Note: the PDK is modified. The flow below ran on IHP SG13G2 with a modified .lib file, in which the cells' delays, pin capacitances and power were randomly rescaled. The results are therefore not those of the original IHP SG13G2. The other PDK files (.lef, .gds, wire RC) are unchanged.

==> src/rtl/aes_gcm_encrypt_stream.sv <==
// Streaming 32-bit word encryptor with simplified keystream/GHASH and 128-bit auth tag.
// Optional: define AES_GCM_ENC_LEN_IN_TAG_EN to fold the message length into the tag.
module aes_gcm_encrypt_stream #(
    parameter int LEN_W = 16
) (
    input  logic             clk,
    input  logic             reset_n,
    input  logic [255:0]     key,
    input  logic [255:0]     iv,
    input  logic             start,
    input  logic [LEN_W-1:0] msg_len,
    input  logic [31:0]      plaintext,
    input  logic             plaintext_valid,
    output logic             plaintext_ready,
    output logic [31:0]      ciphertext,
    output logic             ciphertext_valid,
    input  logic             ciphertext_ready,
    output logic [127:0]     auth_tag,
    output logic             tag_valid,
    output logic             busy,
    output logic             complete
);

    typedef enum logic [2:0] {
        S_IDLE,
        S_LOAD,
        S_STREAM,
        S_FINAL,
        S_DONE
    } state_t;

    state_t             state_q, state_d;
    logic [127:0]       key_q, key_d;
    logic [127:0]       iv_q, iv_d;
    logic [LEN_W-1:0]   len_q, len_d;
    logic [LEN_W-1:0]   n_q, n_d;
    logic [127:0]       acc_q, acc_d;
    logic [31:0]        ct_q, ct_d;
    logic               ct_vld_q, ct_vld_d;
    logic [127:0]       tag_q, tag_d;
    logic               tag_vld_q, tag_vld_d;
    logic               complete_q, complete_d;
`ifdef AES_GCM_ENC_LEN_IN_TAG_EN
    logic               len_folded_q, len_folded_d;
`endif

    logic               accept;
    logic               out_free;
    logic [31:0]        ct_next;

    // Only the low 128 bits of key/IV feed the simplified cipher.
    logic unused_key_iv_hi;
    assign unused_key_iv_hi = ^{key[255:128], iv[255:128]};

    // A single output register: a word may enter whenever the held word leaves this cycle.
    assign out_free        = !ct_vld_q || ciphertext_ready;
    assign plaintext_ready = (state_q == S_STREAM) && out_free;
    assign accept          = plaintext_ready && plaintext_valid;
    assign ct_next         = plaintext ^ key_q[31:0] ^ iv_q[31:0] ^ 32'(n_q);

    always_comb begin
        state_d    = state_q;
        key_d      = key_q;
        iv_d       = iv_q;
        len_d      = len_q;
        n_d        = n_q;
        acc_d      = acc_q;
        ct_d       = ct_q;
        ct_vld_d   = ct_vld_q;
        tag_d      = tag_q;
        tag_vld_d  = tag_vld_q;
        complete_d = 1'b0;
`ifdef AES_GCM_ENC_LEN_IN_TAG_EN
        len_folded_d = len_folded_q;
`endif

        if (ct_vld_q && ciphertext_ready) begin
            ct_vld_d = 1'b0;
        end

        case (state_q)
            S_IDLE, S_DONE: begin
                if (start) begin
                    key_d     = key[127:0];
                    iv_d      = iv[127:0];
                    len_d     = msg_len;
                    n_d       = LEN_W'(1);
                    acc_d     = '0;
                    tag_d     = '0;
                    tag_vld_d = 1'b0;
                    state_d   = S_LOAD;
`ifdef AES_GCM_ENC_LEN_IN_TAG_EN
                    len_folded_d = 1'b0;
`endif
                end
            end
            S_LOAD: begin
                state_d = (len_q != '0) ? S_STREAM : S_FINAL;
            end
            S_STREAM: begin
                if (accept) begin
                    ct_d     = ct_next;
                    ct_vld_d = 1'b1;
                    acc_d    = {acc_q[95:0], acc_q[127:96] ^ ct_next};
                    // Stop counting at the last word so n never wraps at the max length.
                    if (n_q == len_q) begin
                        state_d = S_FINAL;
                    end else begin
                        n_d = n_q + LEN_W'(1);
                    end
                end
            end
            S_FINAL: begin
`ifdef AES_GCM_ENC_LEN_IN_TAG_EN
                if (!len_folded_q) begin
                    acc_d        = {acc_q[95:0], acc_q[127:96] ^ 32'(len_q)};
                    len_folded_d = 1'b1;
                end else if (out_free) begin
                    tag_d      = acc_q ^ key_q ^ iv_q;
                    tag_vld_d  = 1'b1;
                    complete_d = 1'b1;
                    state_d    = S_DONE;
                end
`else
                if (out_free) begin
                    tag_d      = acc_q ^ key_q ^ iv_q;
                    tag_vld_d  = 1'b1;
                    complete_d = 1'b1;
                    state_d    = S_DONE;
                end
`endif
            end
            default: begin
                state_d = S_IDLE;
            end
        endcase
    end

    always_ff @(posedge clk or negedge reset_n) begin
        if (!reset_n) begin
            state_q    <= S_IDLE;
            key_q      <= '0;
            iv_q       <= '0;
            len_q      <= '0;
            n_q        <= '0;
            acc_q      <= '0;
            ct_q       <= '0;
            ct_vld_q   <= 1'b0;
            tag_q      <= '0;
            tag_vld_q  <= 1'b0;
            complete_q <= 1'b0;
`ifdef AES_GCM_ENC_LEN_IN_TAG_EN
            len_folded_q <= 1'b0;
`endif
        end else begin
            state_q    <= state_d;
            key_q      <= key_d;
            iv_q       <= iv_d;
            len_q      <= len_d;
            n_q        <= n_d;
            acc_q      <= acc_d;
            ct_q       <= ct_d;
            ct_vld_q   <= ct_vld_d;
            tag_q      <= tag_d;
            tag_vld_q  <= tag_vld_d;
            complete_q <= complete_d;
`ifdef AES_GCM_ENC_LEN_IN_TAG_EN
            len_folded_q <= len_folded_d;
`endif
        end
    end

    assign ciphertext       = ct_q;
    assign ciphertext_valid = ct_vld_q;
    assign auth_tag         = tag_q;
    assign tag_valid        = tag_vld_q;
    assign complete         = complete_q;
    assign busy             = (state_q == S_LOAD) || (state_q == S_STREAM) || (state_q == S_FINAL);

endmodule
==> config.mk <==
export PLATFORM = ihp-sg13g2
export DESIGN_NAME = aes_gcm_encrypt_stream
export DESIGN_NICKNAME = d
export VERILOG_FILES = /design/src/rtl/aes_gcm_encrypt_stream.sv
export SDC_FILE = /design/constraint.sdc
export NUM_CORES = 1
export LEC_CHECK = 0
export ABC_AREA = 1
export BUFFER_PORTS_ARGS = -buffer_cell sg13g2_buf_2
export CAP_MARGIN = 10
export CORE_MARGIN = 25
export CORE_UTILIZATION = 35
export CTS_CLUSTER_DIAMETER = 120
export CTS_CLUSTER_SIZE = 7
export DETAILED_ROUTE_END_ITERATION = 8
export LIB_FILES = /design/modified/sg13g2_stdcell_typ_1p20V_25C.lib
export SKIP_LAST_GASP = 1
export SLEW_MARGIN = 20
export SYNTH_ARGS = -nofsm -noshare
export SYNTH_HDL_FRONTEND = slang
export SYNTH_SLANG_ARGS = --single-unit
==> constraint.sdc <==
create_clock -name clk -period 1.7 [get_ports clk]
set_input_delay 0.17 -clock clk [delete_from_list [all_inputs] [get_ports clk]]
set_output_delay 0.17 -clock clk [all_outputs]
set_load 0.02 [all_outputs]
==> ihp-sg13g2_excerpts/config.mk <==
# Some lines of ihp-sg13g2/config.mk
# A value set with ?= is a default, which the design's own settings replace.
export DONT_USE_CELLS += \
sg13g2_lgcp_1 \
sg13g2_sighold \
sg13g2_slgcp_1 \
sg13g2_dfrbp_2
export CORE_MARGIN ?= 17.5
export PLACE_DENSITY ?= 0.65
export MIN_ROUTING_LAYER    ?= Metal2
export MAX_ROUTING_LAYER    ?= Metal5
==> ihp-sg13g2_excerpts/tech.lef <==
# Some lines of ihp-sg13g2/lef/sg13g2_tech.lef
LAYER Metal1
  TYPE ROUTING ;
  DIRECTION HORIZONTAL ;
  PITCH 0.42 ;
  WIDTH 0.16 ;
END Metal1
LAYER Metal2
  TYPE ROUTING ;
  DIRECTION VERTICAL ;
  PITCH 0.48 ;
  WIDTH 0.20 ;
END Metal2
LAYER Metal3
  TYPE ROUTING ;
  DIRECTION HORIZONTAL ;
  PITCH 0.42 ;
  WIDTH 0.20 ;
END Metal3
LAYER Metal4
  TYPE ROUTING ;
  DIRECTION VERTICAL ;
  PITCH 0.48 ;
  WIDTH 0.20 ;
END Metal4
LAYER Metal5
  TYPE ROUTING ;
  DIRECTION HORIZONTAL ;
  PITCH 0.42 ;
  WIDTH 0.20 ;
END Metal5
# Some lines of ihp-sg13g2/lef/sg13g2_stdcell.lef
SITE CoreSite
  CLASS CORE ;
  SIZE 0.48 BY 3.78 ;
END CoreSite
==> ihp-sg13g2_excerpts/setRC.tcl <==
# Some lines of ihp-sg13g2/setRC.tcl
# Resistance in kohm and capacitance in pF, per um of wire. Final timing uses extracted values instead.
set_layer_rc -layer Metal2 -resistance 2.53519E-03 -capacitance 1.69121E-04
set_layer_rc -layer Metal3 -resistance 1.54329E-03 -capacitance 1.82832E-04
set_layer_rc -layer Metal4 -resistance 6.31424E-04 -capacitance 1.66454E-04
set_layer_rc -layer Metal5 -resistance 6.84051E-04 -capacitance 8.57431E-05
set_wire_rc -signal -resistance 2.07259E-03 -capacitance 1.73072E-04
set_wire_rc -clock -resistance 2.48603E-03 -capacitance 1.44812E-04
==> ihp-sg13g2_excerpts/modified/cells.lib <==
/* modified .lib (not the original values) */
/* Excerpt of the modified library that the flow read. It holds, for a selection of cell families,
   the type with the most total area after synthesis of the first run. It also covers part of the
   worst setup path after layout of the first run. Some of that path's arcs have their delay table,
   with only the index points near the path's slews and loads. Where several tables fit an arc's
   edges, the slowest sets its delay; tables that set no delay on this path are left out. The other
   tables are samples, cut to their first index points. Other cells, attributes and tables are
   omitted. */
/* /design/modified/sg13g2_stdcell_typ_1p20V_25C.lib (modified) */
library (sg13g2_stdcell_typ_1p20V_25C) {
  delay_model : table_lookup;
  capacitive_load_unit (1,pf);
  leakage_power_unit : "1pW";
  time_unit : "1ns";
  voltage_unit : "1V";
  input_threshold_pct_fall : 50;
  input_threshold_pct_rise : 50;
  nom_voltage : 1.2;
  output_threshold_pct_fall : 50;
  output_threshold_pct_rise : 50;
  slew_lower_threshold_pct_fall : 20;
  slew_lower_threshold_pct_rise : 20;
  slew_upper_threshold_pct_fall : 80;
  slew_upper_threshold_pct_rise : 80;
  power_lut_template (POWER_7x7ds1) {
    variable_1 : input_transition_time;
    variable_2 : total_output_net_capacitance;
  }
  lu_table_template (TIMING_DELAY_7x7ds1) {
    variable_1 : input_net_transition;
    variable_2 : total_output_net_capacitance;
  }
  power_lut_template (passive_POWER_7x1ds1) {
    variable_1 : input_transition_time;
  }
  cell (sg13g2_a21o_1) {
    area : 12.7008;
    cell_leakage_power : 182.04;
    pin (X) {
      direction : "output";
      function : "((A1*A2)+B1)";
      timing () {
        related_pin : "A1";
        timing_sense : positive_unate;
        timing_type : combinational;
        cell_rise (TIMING_DELAY_7x7ds1) {
          index_1 ("0.0186, 0.0966");
          index_2 ("0.001, 0.0234, 0.039");
          values ( \
            "0.130038, 0.243851, 0.314712", \
            "0.187795, 0.301809, 0.372636" \
          );
        }
      }
    }
    pin (A1) {
      direction : "input";
      capacitance : 0.0017936;
    }
    pin (A2) {
      direction : "input";
      capacitance : 0.00185284;
    }
    pin (B1) {
      direction : "input";
      capacitance : 0.00173688;
    }
  }
  cell (sg13g2_buf_1) {
    area : 7.2576;
    cell_leakage_power : 142.309;
    pin (X) {
      direction : "output";
      function : "A";
    }
    pin (A) {
      direction : "input";
      capacitance : 0.0014712;
    }
  }
  cell (sg13g2_buf_8) {
    area : 23.5872;
    pin (X) {
      direction : "output";
      function : "A";
      timing () {
        related_pin : "A";
        timing_sense : positive_unate;
        timing_type : combinational;
        cell_rise (TIMING_DELAY_7x7ds1) {
          index_1 ("0.0966, 0.174");
          index_2 ("0.001, 0.1872, 0.312");
          values ( \
            "0.140518, 0.251543, 0.317119", \
            "0.177414, 0.291384, 0.35682" \
          );
        }
      }
    }
    pin (A) {
      direction : "input";
      capacitance : 0.00556776;
    }
  }
  cell (sg13g2_dfrbpq_1) {
    area : 48.9888;
    cell_leakage_power : 668.776;
    pin (Q) {
      direction : "output";
      function : "IQ";
    }
    pin (CLK) {
      direction : "input";
      capacitance : 0.00199417;
      internal_power () {
        rise_power (passive_POWER_7x1ds1) {
          index_1 ("0.0186, 0.0966");
          values ( \
            "0.0214308, 0.0206814" \
          );
        }
      }
    }
    pin (D) {
      direction : "input";
      capacitance : 0.00102213;
    }
    pin (RESET_B) {
      direction : "input";
      capacitance : 0.0036624;
    }
    ff (IQ,IQN) {
      clear : "RESET_B'";
      clocked_on : "CLK";
      next_state : "D";
    }
  }
  cell (sg13g2_dfrbpq_2) {
    area : 50.8032;
    pin (Q) {
      direction : "output";
      function : "IQ";
      timing () {
        related_pin : "CLK";
        timing_sense : non_unate;
        timing_type : rising_edge;
        cell_rise (TIMING_DELAY_7x7ds1) {
          index_1 ("0.0186, 0.0966");
          index_2 ("0.001, 0.0468");
          values ( \
            "0.20265, 0.289486", \
            "0.248084, 0.33491" \
          );
        }
      }
    }
    pin (CLK) {
      direction : "input";
      capacitance : 0.00200092;
    }
    pin (D) {
      direction : "input";
      capacitance : 0.00102476;
    }
    pin (RESET_B) {
      direction : "input";
      capacitance : 0.00369412;
    }
    ff (IQ,IQN) {
      clear : "RESET_B'";
      clocked_on : "CLK";
      next_state : "D";
    }
  }
  cell (sg13g2_inv_1) {
    area : 5.4432;
    cell_leakage_power : 74.9738;
    pin (Y) {
      direction : "output";
      function : "!(A)";
    }
    pin (A) {
      direction : "input";
      capacitance : 0.00209324;
    }
  }
  cell (sg13g2_inv_4) {
    area : 10.8864;
    pin (Y) {
      direction : "output";
      function : "!(A)";
      timing () {
        related_pin : "A";
        timing_sense : negative_unate;
        timing_type : combinational;
        cell_fall (TIMING_DELAY_7x7ds1) {
          index_1 ("0.0186, 0.0966, 0.174");
          index_2 ("0.001, 0.0936");
          values ( \
            "0.0214693, 0.0951909", \
            "0.042214, 0.155334", \
            "0.0527127, 0.200148" \
          );
        }
      }
    }
    pin (A) {
      direction : "input";
      capacitance : 0.0081914;
    }
  }
  cell (sg13g2_mux2_1) {
    area : 18.144;
    cell_leakage_power : 561.653;
    pin (X) {
      direction : "output";
      function : "(!S*A0)+(S*A1)";
      timing () {
        related_pin : "A0";
        timing_sense : positive_unate;
        timing_type : combinational;
        cell_rise (TIMING_DELAY_7x7ds1) {
          index_1 ("0.0186, 0.0966");
          index_2 ("0.001, 0.0234, 0.039");
          values ( \
            "0.1112, 0.2106, 0.27308", \
            "0.161187, 0.261055, 0.32367" \
          );
        }
      }
      internal_power () {
        related_pin : "S";
        rise_power (POWER_7x7ds1) {
          index_1 ("0.0186, 0.0966");
          index_2 ("0.001, 0.0234, 0.039");
          values ( \
            "0.0104383, 0.010876, 0.0109076", \
            "0.0103332, 0.0107487, 0.0108159" \
          );
        }
      }
    }
    pin (A0) {
      direction : "input";
      capacitance : 0.00214102;
    }
    pin (A1) {
      direction : "input";
      capacitance : 0.00222115;
    }
    pin (S) {
      direction : "input";
      capacitance : 0.00388874;
    }
  }
  cell (sg13g2_nand2_1) {
    area : 7.2576;
    cell_leakage_power : 115.369;
    pin (Y) {
      direction : "output";
      function : "!(A*B)";
    }
    pin (A) {
      direction : "input";
      capacitance : 0.00199129;
    }
    pin (B) {
      direction : "input";
      capacitance : 0.0020549;
    }
  }
  cell (sg13g2_nand2_2) {
    area : 10.8864;
    pin (Y) {
      direction : "output";
      function : "!(A*B)";
      timing () {
        related_pin : "B";
        timing_sense : negative_unate;
        timing_type : combinational;
        cell_fall (TIMING_DELAY_7x7ds1) {
          index_1 ("0.0186, 0.0966");
          index_2 ("0.001, 0.0468, 0.078");
          values ( \
            "0.0389062, 0.154495, 0.231625", \
            "0.0665324, 0.197377, 0.275339" \
          );
        }
      }
    }
    pin (A) {
      direction : "input";
      capacitance : 0.00385822;
    }
    pin (B) {
      direction : "input";
      capacitance : 0.00394206;
    }
  }
  cell (sg13g2_nor2_1) {
    area : 7.2576;
    cell_leakage_power : 119.41;
    pin (Y) {
      direction : "output";
      function : "!(A+B)";
    }
    pin (A) {
      direction : "input";
      capacitance : 0.00255417;
    }
    pin (B) {
      direction : "input";
      capacitance : 0.00245201;
    }
  }
  cell (sg13g2_nor2_2) {
    area : 10.8864;
    pin (Y) {
      direction : "output";
      function : "!(A+B)";
      timing () {
        related_pin : "A";
        timing_sense : negative_unate;
        timing_type : combinational;
        cell_rise (TIMING_DELAY_7x7ds1) {
          index_1 ("0.0186, 0.0966");
          index_2 ("0.001, 0.0234");
          values ( \
            "0.0535767, 0.144436", \
            "0.0853102, 0.186181" \
          );
        }
      }
    }
    pin (A) {
      direction : "input";
      capacitance : 0.00487479;
    }
    pin (B) {
      direction : "input";
      capacitance : 0.00470763;
    }
  }
  cell (sg13g2_o21ai_1) {
    area : 9.072;
    cell_leakage_power : 197.558;
    pin (Y) {
      direction : "output";
      function : "!((A1+A2)*B1)";
      timing () {
        related_pin : "A1";
        timing_sense : negative_unate;
        timing_type : combinational;
        cell_rise (TIMING_DELAY_7x7ds1) {
          index_1 ("0.0186, 0.0966, 0.174");
          index_2 ("0.001, 0.0234");
          values ( \
            "0.0828835, 0.277297", \
            "0.118232, 0.31748", \
            "0.141216, 0.351869" \
          );
        }
      }
      internal_power () {
        related_pin : "B1";
        rise_power (POWER_7x7ds1) {
          index_1 ("0.0186, 0.0966");
          index_2 ("0.001, 0.0234");
          values ( \
            "0.00182971, 0.00238457", \
            "0.00166401, 0.00212956" \
          );
        }
      }
    }
    pin (A1) {
      direction : "input";
      capacitance : 0.00333783;
    }
    pin (A2) {
      direction : "input";
      capacitance : 0.00330719;
    }
    pin (B1) {
      direction : "input";
      capacitance : 0.00317753;
    }
  }
  cell (sg13g2_xnor2_1) {
    area : 14.5152;
    cell_leakage_power : 344.738;
    pin (Y) {
      direction : "output";
      function : "!(A^B)";
      timing () {
        related_pin : "B";
        timing_sense : positive_unate;
        timing_type : combinational;
        when : "A";
        cell_rise (TIMING_DELAY_7x7ds1) {
          index_1 ("0.0186, 0.0966");
          index_2 ("0.001, 0.0234");
          values ( \
            "0.0864513, 0.171318", \
            "0.12742, 0.214201" \
          );
        }
      }
    }
    pin (A) {
      direction : "input";
      capacitance : 0.00455365;
    }
    pin (B) {
      direction : "input";
      capacitance : 0.00412153;
    }
  }
}
Results with the modified .lib:
# Yosys cells after proc, flatten, opt, wreduce, memory -nomap -nowiden
# Index checks and enable logic that the tools add are counted.
word_totals:
  regBits: 582
  input_bits: 565
  output_inout_bits: 165
  word_cells: 69
op_classes:
  addsub: 1
  eq_ne: 10
  n_mux: 23
  n_bitwise: 6
  n_reduce_logical: 18
op_table:
  columns: ["op", "n"]
  rows:
  - ["one-hot mux 128 bit (2 select lines)", 2]
  - ["2-to-1 mux 128 bit", 3]
  - ["bitwise XOR 128 bit", 2]
  - ["bitwise XOR 32 bit", 3]
  - ["2-to-1 mux 16 bit", 3]
  - ["one-hot mux 16 bit (2 select lines)", 1]
  - ["bitwise XOR 32 x 16 -> 32 bit", 1]
  - ["adder 16 x 1 -> 16 bit (second input constant)", 1]
  - ["== test 16 bit", 1]
  - ["nonzero test 16 bit", 1]
  - ["2-to-1 mux 3 bit", 4]
  - ["one-hot mux 3 bit (4 select lines)", 1]
  - ["2-to-1 mux 1 bit", 8]
  - ["inequality test 2 bit (second input constant)", 4]
  - ["AND reduction 4 bit", 2]
  - ["== test 3 x 2 -> 1 bit (second input constant)", 2]
  - ["AND reduction 3 bit", 2]
  - ["AND reduction 2 bit", 2]
  - ["nonzero test 2 bit", 2]
  - ["== test 3 x 1 -> 1 bit (second input constant)", 1]
  - ["== test 3 bit (second input constant)", 1]
  - ["logical AND 1 bit", 3]
  - ["logical NOT 3 bit", 1]
  - ["logical OR 1 bit", 3]
  - ["4 further kinds", 4]

# Depth between registers and ports, before layout
# Gate-level depths: netlist of the first run.
logic_depth:
  word_depth: 6
  mapped_depth: 16
  ltp_nobuf: 12

# Worst setup path after synthesis of the first run
# No wires, ideal clock.
synth_timing:
  kind: "reg-to-reg"
  from: "register state_q[2]"
  to: "register n_q[11]"
  setup_time_ns: 0.145
  t_arrival_ns: 1.555
  t_required_ns: 1.555
  slack_ns: 0.001
  path_stages_with_launch: 16
  n_path_buf: 6
  period_less_slack_ns: 1.699
  path_cell_list: "dfrbpq_1 > buf_8 > nor3_2 > buf_8 > inv_4 > nor2_2 > nand2_2 > buf_4 > nand2_2 > buf_8 > nand2_2 > nand2_2 > buf_8 > buf_16 > nand4_1 > nand2_1"
synth_via:
  elab_chain_len: 5
  elab_cells_between_ends: 12
  cone_classes: "eq/ne (5); mux (1); reduce/logical (6)"
synth_rtl:
  columns: ["element", "line_no", "text"]
  rows:
  - ["start, declared", "32", "state_t state_q, state_d;"]
  - ["start signal, assigned", "156", "state_q <= state_d;"]
  - ["== test 3 x 2 -> 1 bit", "57", "assign plaintext_ready = (state_q == S_STREAM) && out_free;"]
  - ["logical AND 1 bit", "57", null]
  - ["via plaintext_ready", "14", "output logic plaintext_ready,"]
  - ["logical AND 1 bit", "58", "assign accept = plaintext_ready && plaintext_valid;"]
  - ["inequality test 2 bit (no source line)", null, null]
  - ["AND reduction 4 bit (no source line)", null, null]
  - ["end signal, assigned", "160", "n_q <= n_d;"]
  - ["end, declared", "36", "logic [LEN_W-1:0] n_q, n_d;"]
# The timed path passes the listed nets, and every way through them passes these cells.
# A chain may end at the register's enable or synchronous reset.

# Worst setup path after layout of the first run
layout_timing:
  from: "register state_q[1]"
  to: "register n_q[0]"
layout_via:
  elab_chain_len: 5
  elab_cells_between_ends: 12
  cone_classes: "eq/ne (5); mux (1); reduce/logical (6)"
layout_rtl:
  columns: ["element", "line_no"]
  rows:
  - ["== test 3 x 2 -> 1 bit", "57, 81"]
  - ["logical AND 1 bit", "57"]
  - ["logical AND 1 bit", "58"]
  - ["inequality test 2 bit (no source line)", null]
  - ["AND reduction 4 bit (no source line)", null]
# Parallel ways exist; a longest one is shown, timed or not.

# Use of the excerpt's cells after synthesis of the first run
synth_cells_by_type:
  columns: ["cell_type", "n", "total_area_um2"]
  rows:
  - ["dfrbpq_1", 582, 28511.5]
  - ["mux2_1", 304, 5515.8]
  - ["o21ai_1", 260, 2358.7]
  - ["nand2_1", 324, 2351.5]
  - ["xnor2_1", 161, 2336.9]
  - ["buf_1", 146, 1059.6]
  - ["inv_1", 103, 560.6]
  - ["buf_8", 19, 448.2]
  - ["nor2_1", 44, 319.3]
  - ["nand2_2", 6, 65.3]
  - ["inv_4", 4, 43.5]
  - ["a21o_1", 2, 25.4]
  - ["nor2_2", 1, 10.9]
  - ["types not in the excerpt (14)", 369, 4465.2]
  - ["total", 2325, 48072.5]

# Cell delays on the worst setup path of the routed design of the first run
# Extracted parasitics: loads include the wires, and delays are computed at the effective capacitance, not at the whole load.
layout_launch:
  kind: "reg-to-reg"
  launch_clk_at_ns: 0.4902
layout_arcs:
  columns: ["cell_type", "arc", "edges", "wire_delay_in_ns", "in_slew_ns", "fanout", "output_load_pF", "arc_delay_ns", "out_arrival_ns"]
  rows:
  - ["dfrbpq_2", "CLK -> Q", "rise -> rise", 0.0000, 0.0345, 3, 0.0212, 0.2501, 0.7403]
  - ["inv_4", "A -> Y", "rise -> fall", 0.0002, 0.0667, 2, 0.0094, 0.0431, 0.7837]
  - ["nor3_2", "B -> Y", "fall -> rise", 0.0001, 0.0279, 2, 0.0138, 0.1696, 0.9534]
  - ["inv_4", "A -> Y", "rise -> fall", 0.0002, 0.1644, 2, 0.0081, 0.0624, 1.0160]
  - ["nor2_2", "A -> Y", "fall -> rise", 0.0001, 0.0448, 2, 0.0116, 0.1087, 1.1247]
  - ["nand2_2", "B -> Y", "rise -> fall", 0.0001, 0.0927, 2, 0.0195, 0.1176, 1.2424]
  - ["nand2_2", "A -> Y", "fall -> rise", 0.0004, 0.0853, 4, 0.0293, 0.1043, 1.3472]
  - ["buf_8", "A -> X", "rise -> rise", 0.0002, 0.1033, 3, 0.0183, 0.1540, 1.5013]
  - ["nand2_2", "B -> Y", "rise -> fall", 0.0004, 0.0395, 4, 0.0155, 0.0840, 1.5857]
  - ["nand2_2", "A -> Y", "fall -> rise", 0.0002, 0.0759, 6, 0.0401, 0.1222, 1.7081]
  - ["buf_8", "A -> X", "rise -> rise", 0.0008, 0.1200, 4, 0.0180, 0.1619, 1.8708]
  - ["xnor2_1", "B -> Y", "rise -> rise", 0.0002, 0.0406, 1, 0.0027, 0.1045, 1.9755]
  - ["nand2_1", "A -> Y", "rise -> fall", 0.0000, 0.0872, 1, 0.0026, 0.0675, 2.0430]
layout_capture:
  t_arrival_ns: 2.0431
  t_required_ns: 2.0525
  slack_ns: 0.0095

Results with the modified .lib:
==> flow_metrics.tcl, run 1 <==
set metrics [dict create \
    outcome "complete, but fails checks" \
    violations "max-fanout violations" \
    grt_pass1_wl_mm 171 \
    drv_fanout 1 \
    fill_cells 7308 \
    required_ps 2050 \
    vias_per_cell 5.82 \
    critical_path_class "flop to flop" \
    grt_pass1_vias 20554 \
    synth_fp_nets 2890 \
    irDropWorstVdd_uv 28900 \
    cp.arrival_ps 2040 \
    syn_to_final_growth_pct 34.0 \
    rows 97 \
    fmax_mhz 592 \
    portBuffers 473 \
    insertion_delay_ps 490 \
    gp_congestion 0.565 \
    nWellTaps 0 \
    die_h_um 421 \
    drt.antenna.violating_nets 0 \
    fin_ws_ps 9.47 \
    drc_errors 0 \
    dr.pass1.iters 5 \
    drive_above_1_share_pct 24.2 \
    cts.reportedPaths.clkPinSlew_ps 40 \
    rsz0062_at_grt "yes" \
    fin_setup_tns_ps 0 \
    yosys.area.top_type "dfrbpq_1" \
    cts_root_buf "buf_16" \
    nets 3871 \
    drt_wl_total_mm 122 \
    clkSinkCount 582 \
    setup_violations 0 \
    ys_top_cells_by_count "582 x dfrbpq_1, 324 x nand2_1, 304 x mux2_1" \
    antenna_found_initial 1 \
    grt_use_total_pct 8.74 \
    place_hpwl_mm 95.8 \
    synth-main-ff-cell "dfrbpq_1" \
    die_w_um 421 \
    crit_path_max_fanout 6 \
    min_period_ps 1690 \
    syn_inst 2325 \
    power_density_mw_per_mm2 1370 \
    fin_area_mm2 0.0644 \
    cts_buffer_depth 3 \
    synth.ff_latch_count 582 \
    leakagePower_nw 8110 \
    synth.area.top_cells "dfrbpq_1 59%, mux2_1 11%, o21ai_1 4.9%, nand2_1 4.9%, xnor2_1 4.9%" \
    vias 19308 \
    ys_seq_area_share_pct 59.3 \
    p_total_mw 88.0 \
    ios 730 \
    slew_headroom_pct 86.0 \
    gr-total-overflow 0 \
    synthDistinctLibCells 27 \
    grt_max_degree 17 \
    rrSetupSlack_ps 9 \
    fp.coreArea_mm2 0.136 \
    hp-class "input pin to flop" \
    numCtsBuffers 103 \
    wire_per_inst_um 36.8 \
    endpoint_kind "flop" \
    dieArea_mm2 0.177 \
    slew_violations 0 \
    worst_pin_slew_ps 351 \
    syn-mean-instance-area_um2 20.7 \
    yosysMostFrequentCell "dfrbpq_1" \
    antenna_cells 0 \
    htree_levels 4 \
    finalCritPeriodShare_pct 99.4 \
    dpl_worst_slack_ps -276 \
    synth_area_mm2 0.0481 \
    skew_ps 23.9 \
    hold_viol_final 0 \
    start_kind "flop" \
    placed_cell_area_mm2 0.0527 \
    floorplan.initialDensity_pct 35.4 \
    yosysTopAreaCellShare_pct 59.3 \
    yosysWarnings 1 \
    tritoncts "done" \
    cap_violations 0 \
    dr.first_iter.drc_count 1089 \
]
[per-stage QoR]
step	util [%]	instances	hold slack (ps)
after global placement	38.8	2908	330
after floorplan	-	2325	287
after detailed placement	38.9	2910	334
final	47.5	3320	78.0
after global routing	47.5	3320	49.1
after CTS	46.2	3308	31.5
[power breakdown]
part	switching [mW]	internal, mW
Clock	3.54	14.8
Sequential	2.03	48.8
Combinational	6.47	12.3
Total	12.0	75.9
[routing by layer]
layer   global-route usage, %  routed length [µm]  vias up
Metal5                      0                  14        -
Metal4                  0.228                3370        2
Metal3                   14.3               54500      340
Metal2                   21.0               64200     9003
Metal1                      -                   -     9963
[critical path, cell delays in order (launching register included)]
cell and delay (ps):
dfrbpq_2 250, inv_4 40, nor3_2 170, inv_4 60, nor2_2 110, nand2_2 120
nand2_2 100, buf_8 150, nand2_2 80, nand2_2 120, buf_8 160, xnor2_1 100
nand2_1 70
[repair_timing]
action | in CTS | in global routing
pin swaps | 1 | 48
gates resized for setup | 41 | 211
setup endpoints to repair | 456 | 529
hold buffers | 275 | 0
setup buffers | 4 | 12
hold endpoints to repair | 275 | 0
[cells in the final DEF (no fill, tap or decap), drive strengths merged]
cell / count
a21o: 2
nand2b: 59
mux2: 304
buf: 965
dlygate4sd3: 275
nor4: 3
o21ai: 260
nor2b: 1
nor3: 2
dfrbpq: 582
nand2: 330
nor2: 45
inv: 113
a21oi: 2
xnor2: 161
nand3b: 2
nand3: 34
nand4: 18
a22oi: 1
xor2: 161
[area by class of cell]
type	count	area, µm²	share of cell area (%)
clock buffers	114	5170	8.03
multi-input cells	1385	16500	25.7
clock inverters	5	45.4	0.0704
flip-flops and latches	582	28500	44.3
inverters	108	639	0.991
repair buffers	1126	13500	21.0
[sequential cells by signal (all words and copies together), names as in the netlist, 3 cells and up]
| signal | count |
|---|---|
| acc_q | 128 |
| auth_tag | 128 |
| ciphertext | 32 |
| iv_q | 128 |
| key_q | 128 |
| len_q | 16 |
| n_q | 16 |
| state_q | 3 |
[kinds of logic after synthesis]
logic type,Yosys count,share of synthesized area (%)
and+or+nand+nor,494,8.09
muxes,304,11.5
DFF,582,59.3
xor gates and xnor gates,322,9.72
buffers and inverters,358,6.38
AOI/OAI and AO/OA,265,5.02
[worst paths after layout]
path                                            from                         to  cells after the start
setup / recovery              state_q[1]$_DFFE_PN0P_         n_q[0]$_DFFE_PN0P_                     12
setup reg to reg              state_q[1]$_DFFE_PN0P_         n_q[0]$_DFFE_PN0P_                     12
max in group asynchronous                    reset_n      acc_q[29]$_DFFE_PN0P_                      4
hold / removal                         plaintext[17]      acc_q[17]$_DFFE_PN0P_                      4
min in group asynchronous                    reset_n      key_q[46]$_DFFE_PN0P_                      2
hold reg to reg            auth_tag[108]$_DFFE_PN0P_  auth_tag[108]$_DFFE_PN0P_                      2
(Power assumes the default switching activity.)
==> inputs of run 2 (changes only) <==
- ABC_AREA: 1 -> unset
- PLACE_DENSITY: unset -> 0.61
- SKIP_LAST_GASP: 1 -> unset
Results with the modified .lib:
==> run 2 against run 1 <==
Against the previous run:
- the run ends with max-fanout violations, negative setup slack unresolved
- die area grew 0.75%
- area after synthesis grew 0.86%
- sequential power up 6.5%
- clock power hardly changed
- fmax down 7.2%
- cell count unchanged
- non-clock buffer count increased by 117
- clock-buffer cell count is 2 higher
- critical path depth shrank 2
- combinational power rose by 24%
- largest cell class unchanged
- largest power group unchanged
- highest routed layer unchanged
==> flow_metrics.tcl, run 2 <==
set metrics [dict create \
    drv_fanout 1 \
    drt_wl_total_mm 126 \
    tritoncts "done" \
    floorplan.initialDensity_pct 35.2 \
    nWellTaps 0 \
    irDropWorstVdd_uv 30300 \
    die_w_um 422 \
    rows 98 \
    layout_common_cells "577 x dfrbpq_1, 542 x buf_2, 307 x mux2_1, 272 x dlygate4sd3_1, 269 x o21ai_1" \
    slew_violations 0 \
    cap_violations 0 \
    syn_inst 2263 \
    drive_above_1_share_pct 25.9 \
    slew_headroom_pct 85.8 \
    finalCritPeriodShare_pct 107 \
    drt.antenna.violating_nets 0 \
    placed_cell_area_mm2 0.0532 \
    ys_top_cells_by_count "582 x dfrbpq_1, 307 x mux2_1, 269 x o21ai_1" \
    cts_root_buf "buf_16" \
    yosysWarnings 1 \
    grt_pass1_vias 21340 \
    gr-total-overflow 0 \
    dr.first_iter.drc_count 969 \
    dr.pass1.iters 5 \
    vias_per_cell 5.99 \
    start_kind "flop" \
    crit_end "auth_tag[47]$_DFFE_PN0P_" \
    grt_use_total_pct 8.85 \
    yosysTopAreaCellShare_pct 58.8 \
    synth_area_mm2 0.0485 \
    synthDistinctLibCells 32 \
    yosysMostFrequentCell "dfrbpq_1" \
    synth-main-ff-cell "dfrbpq_1" \
    synth.ff_latch_count 582 \
    dieArea_mm2 0.178 \
    ys_seq_area_share_pct 58.8 \
    grt_pass1_wl_mm 177 \
    min_period_ps 1820 \
    clkSinkCount 582 \
    leakagePower_nw 8130 \
    power_density_mw_per_mm2 1430 \
    numCtsBuffers 102 \
    antenna_found_initial 1 \
    grt_max_degree 17 \
    fin_ws_ps -122 \
    synth_fp_nets 2828 \
    wl_metal4_mm 2.26 \
    skew_ps 11.3 \
    fin_area_mm2 0.0670 \
    wire_per_inst_um 37.9 \
    hp-class "input pin to flop" \
    fmax_mhz 549 \
    place_hpwl_mm 97.9 \
    synth.area.top_cells "dfrbpq_1 59%, mux2_1 11%, xnor2_1 6.3%, o21ai_1 5.0%, nand3_1 4.9%" \
    hold_viol_final 0 \
    endpoint_kind "flop" \
    setup_violations 115 \
    route.metal3.wl_mm 55.5 \
    violations "max-fanout violations, negative setup slack" \
    reg2reg_depth 10 \
    dp.cells 2877 \
    worst_pin_slew_ps 357 \
    vias 19884 \
    gp_congestion 0.597 \
    rr_endpoint "auth_tag[47]$_DFFE_PN0P_" \
    cp.arrival_ps 2130 \
    outcome "complete, but fails checks" \
    crit_path_max_fanout 8 \
    cts_buffer_depth 3 \
    syn-mean-instance-area_um2 21.4 \
    nets 3872 \
    layout.cells.most_common "dfrbpq_1" \
    critical_path_class "flop to flop" \
    rrSetupSlack_ps -120 \
    syn_to_final_growth_pct 38.2 \
    r2r-start "ciphertext_valid$_DFF_PN0_" \
    final_cells 3320 \
    insertion_delay_ps 490 \
    rsz0062_at_grt "yes" \
    portBuffers 473 \
    die_h_um 422 \
    drc_errors 0 \
    cts.reportedPaths.clkPinSlew_ps 30 \
    yosys.area.top_type "dfrbpq_1" \
    wirelength_metal2_mm 68.0 \
    antenna_cells 0 \
    required_ps 2010 \
    setup.worst_path.start "ciphertext_valid$_DFF_PN0_" \
    fp.coreArea_mm2 0.138 \
    htree_levels 4 \
    ios 730 \
]
-- run 2: cell types whose count changed after synthesis, sizes merged, moves of 9 or more --
cell,before,now
xnor2,161,209
nand2,330,11
nand2b,59,5
buf,250,303
nor2,45,8
or3,0,11
o21ai,260,269
xor2,161,143
nand3,34,261
and2,0,10
-- run 2: logic make-up (layout without fill, tap and decap cells) --
kind of cell	Yosys count	count (layout)	share of synthesized area, %
buffers and inverters	403	1460	7.36
AO/OA/AOI/OAI	282	282	5.31
flip-flops	582	582	58.8
multiplexers	307	307	11.5
AND/OR/NAND/NOR	337	337	6.50
XOR/XNOR	352	352	10.5
-- run 2: where the power goes --
part / switching [mW] / total (mW) / internal [mW]
logic: 7.70 / 23.4 / 15.7
clock network: 3.52 / 18.5 / 14.9
registers: 2.73 / 54.2 / 51.5
total: 13.9 / 96.0 / 82.1
-- run 2: cell type report --
cell class	count	area, µm²
flip-flops and latches	582	28500
clock inverters	1	7.26
repair buffers	1243	16200
fillers	7265	70600
clock buffers	116	5220
multi-input cells	1278	16500
inverters	100	550
-- run 2: how the worst min path moves through the flow --
stage | endpoint | depth (start not counted) | from
after detailed placement | auth_tag[57]$_DFFE_PN0P_ | 2 | auth_tag[57]$_DFFE_PN0P_
after global routing | ciphertext[17]$_DFFE_PN0P_ | 3 | plaintext[17]
after CTS | state_q[2]$_DFFE_PN0P_ | 4 | start
final | ciphertext_valid$_DFF_PN0_ | 4 | plaintext_valid
after global placement | auth_tag[76]$_DFFE_PN0P_ | 2 | auth_tag[76]$_DFFE_PN0P_
after floorplan | acc_q[0]$_DFFE_PN0P_ | 0 | reset_n
-- run 2: timing repair --
| action | CTS | global route |
|---|---|---|
| endpoints found under the hold margin | 272 | 0 |
| setup buffers | 22 | 37 |
| hold buffers | 272 | 0 |
| gates resized for setup | 151 | 314 |
| pin swaps | 26 | 87 |
| endpoints found under the setup margin | 481 | 511 |
| cloned | 0 | 0 |
-- run 2: critical path, cell delays in order, from the launching register on --
cell	delay, ps
dfrbpq_1	220
nand2b_1	70
buf_1	140
buf_2	140
nand2_2	60
or2_2	320
buf_8	180
buf_16	130
buf_16	140
buf_8	130
o21ai_1	120
-- run 2: metrics by stage --
step	util [%]	hold slack [ps]	setup WS [ps]	setup TNS, ps	power (mW)
final	48.7	113	-122	-7160	96.0
after global routing	48.7	56.7	-245	-28770	98.7
after floorplan	-	287	-122	-308	66.9
after detailed placement	38.6	336	-295	-64020	72.6
after CTS	46.3	41.2	-90.2	-1020	92.2
after global placement	38.6	330	-272	-53870	72.1
-- run 2: per-layer routing --
layer,track usage (%),vias to the layer above,part of all wire [%]
Metal5,0,-,0.014
Metal4,0.122,3,1.8
Metal3,14.3,335,44
Metal2,21.6,9394,54
Metal1,-,10152,-
==> inputs of run 3 (changes only) <==
==> constraint.sdc (replaced) <==
create_clock -name clk -period 2 [get_ports clk]
set_input_delay 0.4 -clock clk [delete_from_list [all_inputs] [get_ports clk]]
set_output_delay 0.4 -clock clk [all_outputs]
set_load 0.02 [all_outputs]
Results with the modified .lib:
==> run 3 against run 2 <==
Against the previous run:
- the run ends with max-fanout violations unresolved
- die area unchanged
- wire length down 6.8%
- via count down 7.5%
- sequential cell count unchanged
- combinational power down 36%
- cell count down 11%
- clock skew up 11 ps
- total power down 20%
- critical endpoint is now auth_tag[87]$_DFFE_PN0P_
==> flow_metrics.tcl, run 3 (same netlist as run 2, synthesis figures left out) <==
set metrics [dict create \
    required_ps 2330 \
    floorplan.initialDensity_pct 35.2 \
    path_cells "nor2_1, buf_1, nand2_2, buf_4, buf_1, buf_1, nand3_1, o21ai_1" \
    nWellTaps 0 \
    min_period_ps 1880 \
    path_delay_family "buffers and inverters" \
    drc_errors 0 \
    power_density_mw_per_mm2 1310 \
    gr-total-overflow 0 \
    grt_pass1_vias 19776 \
    cts.reportedPaths.clkPinSlew_ps 40 \
    placed_cell_area_mm2 0.0528 \
    final_cells 2945 \
    violations "max-fanout violations" \
    cts_root_buf "buf_16" \
    fin_area_mm2 0.0582 \
    wl_metal4_mm 2.04 \
    portBuffers 473 \
    endpoint_kind "flop" \
    wire_per_inst_um 39.8 \
    fin_setup_tns_ps 0 \
    layout.cells.most_common "buf_2" \
    gp_congestion 0.596 \
    syn_to_final_growth_pct 20.1 \
    die_w_um 422 \
    grt_use_total_pct 8.34 \
    numCtsBuffers 101 \
    dieArea_mm2 0.178 \
    nets 3497 \
    grt_pass1_wl_mm 165 \
    cap_violations 0 \
    irDropWorstVdd_uv 19200 \
    place_hpwl_mm 96.1 \
    antenna_found_initial 2 \
    grt_max_degree 17 \
    skew_ps 21.9 \
    fin_ws_ps 117 \
    drv_fanout 1 \
    die_h_um 422 \
    layout_common_cells "580 x buf_2, 579 x dfrbpq_1, 307 x mux2_1, 273 x buf_1, 269 x o21ai_1" \
    setup_violations 0 \
    dp.cells 2827 \
    tritoncts "done" \
    p_total_mw 76.5 \
    outcome "complete, but fails checks" \
    dpl_worst_slack_ps -304 \
    fmax_mhz 531 \
    slew_headroom_pct 86.3 \
    leakagePower_nw 8710 \
    worst_pin_slew_ps 345 \
    ios 730 \
    critical_path_class "flop to flop" \
    cts_buffer_depth 3 \
    final_util_pct 42.3 \
    hold_viol_final 0 \
    drive_above_1_share_pct 24.6 \
    slew_violations 0 \
    htree_levels 4 \
    dr.first_iter.drc_count 841 \
    crit_path_max_fanout 7 \
    vias_per_cell 6.24 \
    dr.pass1.iters 4 \
    crit_top_cell "buf_1" \
    drt_wl_total_mm 117 \
    hp-class "input pin to flop" \
    hold_slack_ps 163 \
    wirelength_metal2_mm 62.0 \
    route.metal3.wl_mm 53.0 \
    drt.antenna.violating_nets 0 \
    rsz0062_at_grt "yes" \
    max_stage_delay_ps 290 \
    start_kind "flop" \
    vias 18385 \
    finalCritPeriodShare_pct 94.1 \
    clkSinkCount 582 \
    crit_slowest_cell "buf_1" \
    rows 98 \
    fp.coreArea_mm2 0.138 \
    cp.arrival_ps 2210 \
    insertion_delay_ps 500 \
    crit_buf_inv 4 \
]
[run 3: changes by cell type in the layout (fill, tap and decap cells not counted), moves of 2 or more]
cell,previous run,this run
dfrbpq_2,5,3
dlygate4sd3_1,272,0
buf_4,31,9
and4_2,2,0
a21oi_1,4,9
buf_2,542,580
a21oi_2,6,1
buf_8,91,7
and4_1,2,4
dfrbpq_1,577,579
inv_1,99,101
buf_16,169,114
buf_1,254,273
[run 3: timing repair]
item                       CTS  global route
gates resized for setup      9            40
pin swaps                    0             5
hold buffers                 0             0
setup endpoints to repair  189           263
setup buffers                2             1
cloned                       0             0
[run 3: metal layers]
layer	GRT usage (%)	share of wire, %	vias to the layer above
Metal5	0	0.017	-
Metal4	0.136	1.7	4
Metal3	13.6	45	274
Metal2	20.2	53	8753
Metal1	-	-	9354
[run 3: final cells by class]
cell class              instances  area (µm²)
fillers                      8016       79400
flip-flops and latches        582       28500
multi-input cells            1278       16400
repair buffers                869        7540
clock buffers                 114        5170
inverters                     100         544
clock inverters                 1        5.44
diodes                          1        5.44
[run 3: final timing paths]
path | startpoint | to | slack [ps] | depth (start not counted)
setup / recovery | state_q[0]$_DFFE_PN0P_ | auth_tag[87]$_DFFE_PN0P_ | 120 | 8
min in group asynchronous | reset_n | key_q[123]$_DFFE_PN0P_ | 650 | 2
hold / removal | key[59] | key_q[59]$_DFFE_PN0P_ | 160 | 2
hold reg to reg | auth_tag[5]$_DFFE_PN0P_ | auth_tag[5]$_DFFE_PN0P_ | 340 | 2
max in group asynchronous | reset_n | auth_tag[58]$_DFFE_PN0P_ | 490 | 4
setup reg to reg | state_q[0]$_DFFE_PN0P_ | auth_tag[87]$_DFFE_PN0P_ | 120 | 8
[run 3: power breakdown]
part	internal [mW]	switching [mW]	total (mW)
Clock	12.6	2.98	15.6
Combinational	9.14	5.90	15.0
Sequential	43.7	2.24	45.9
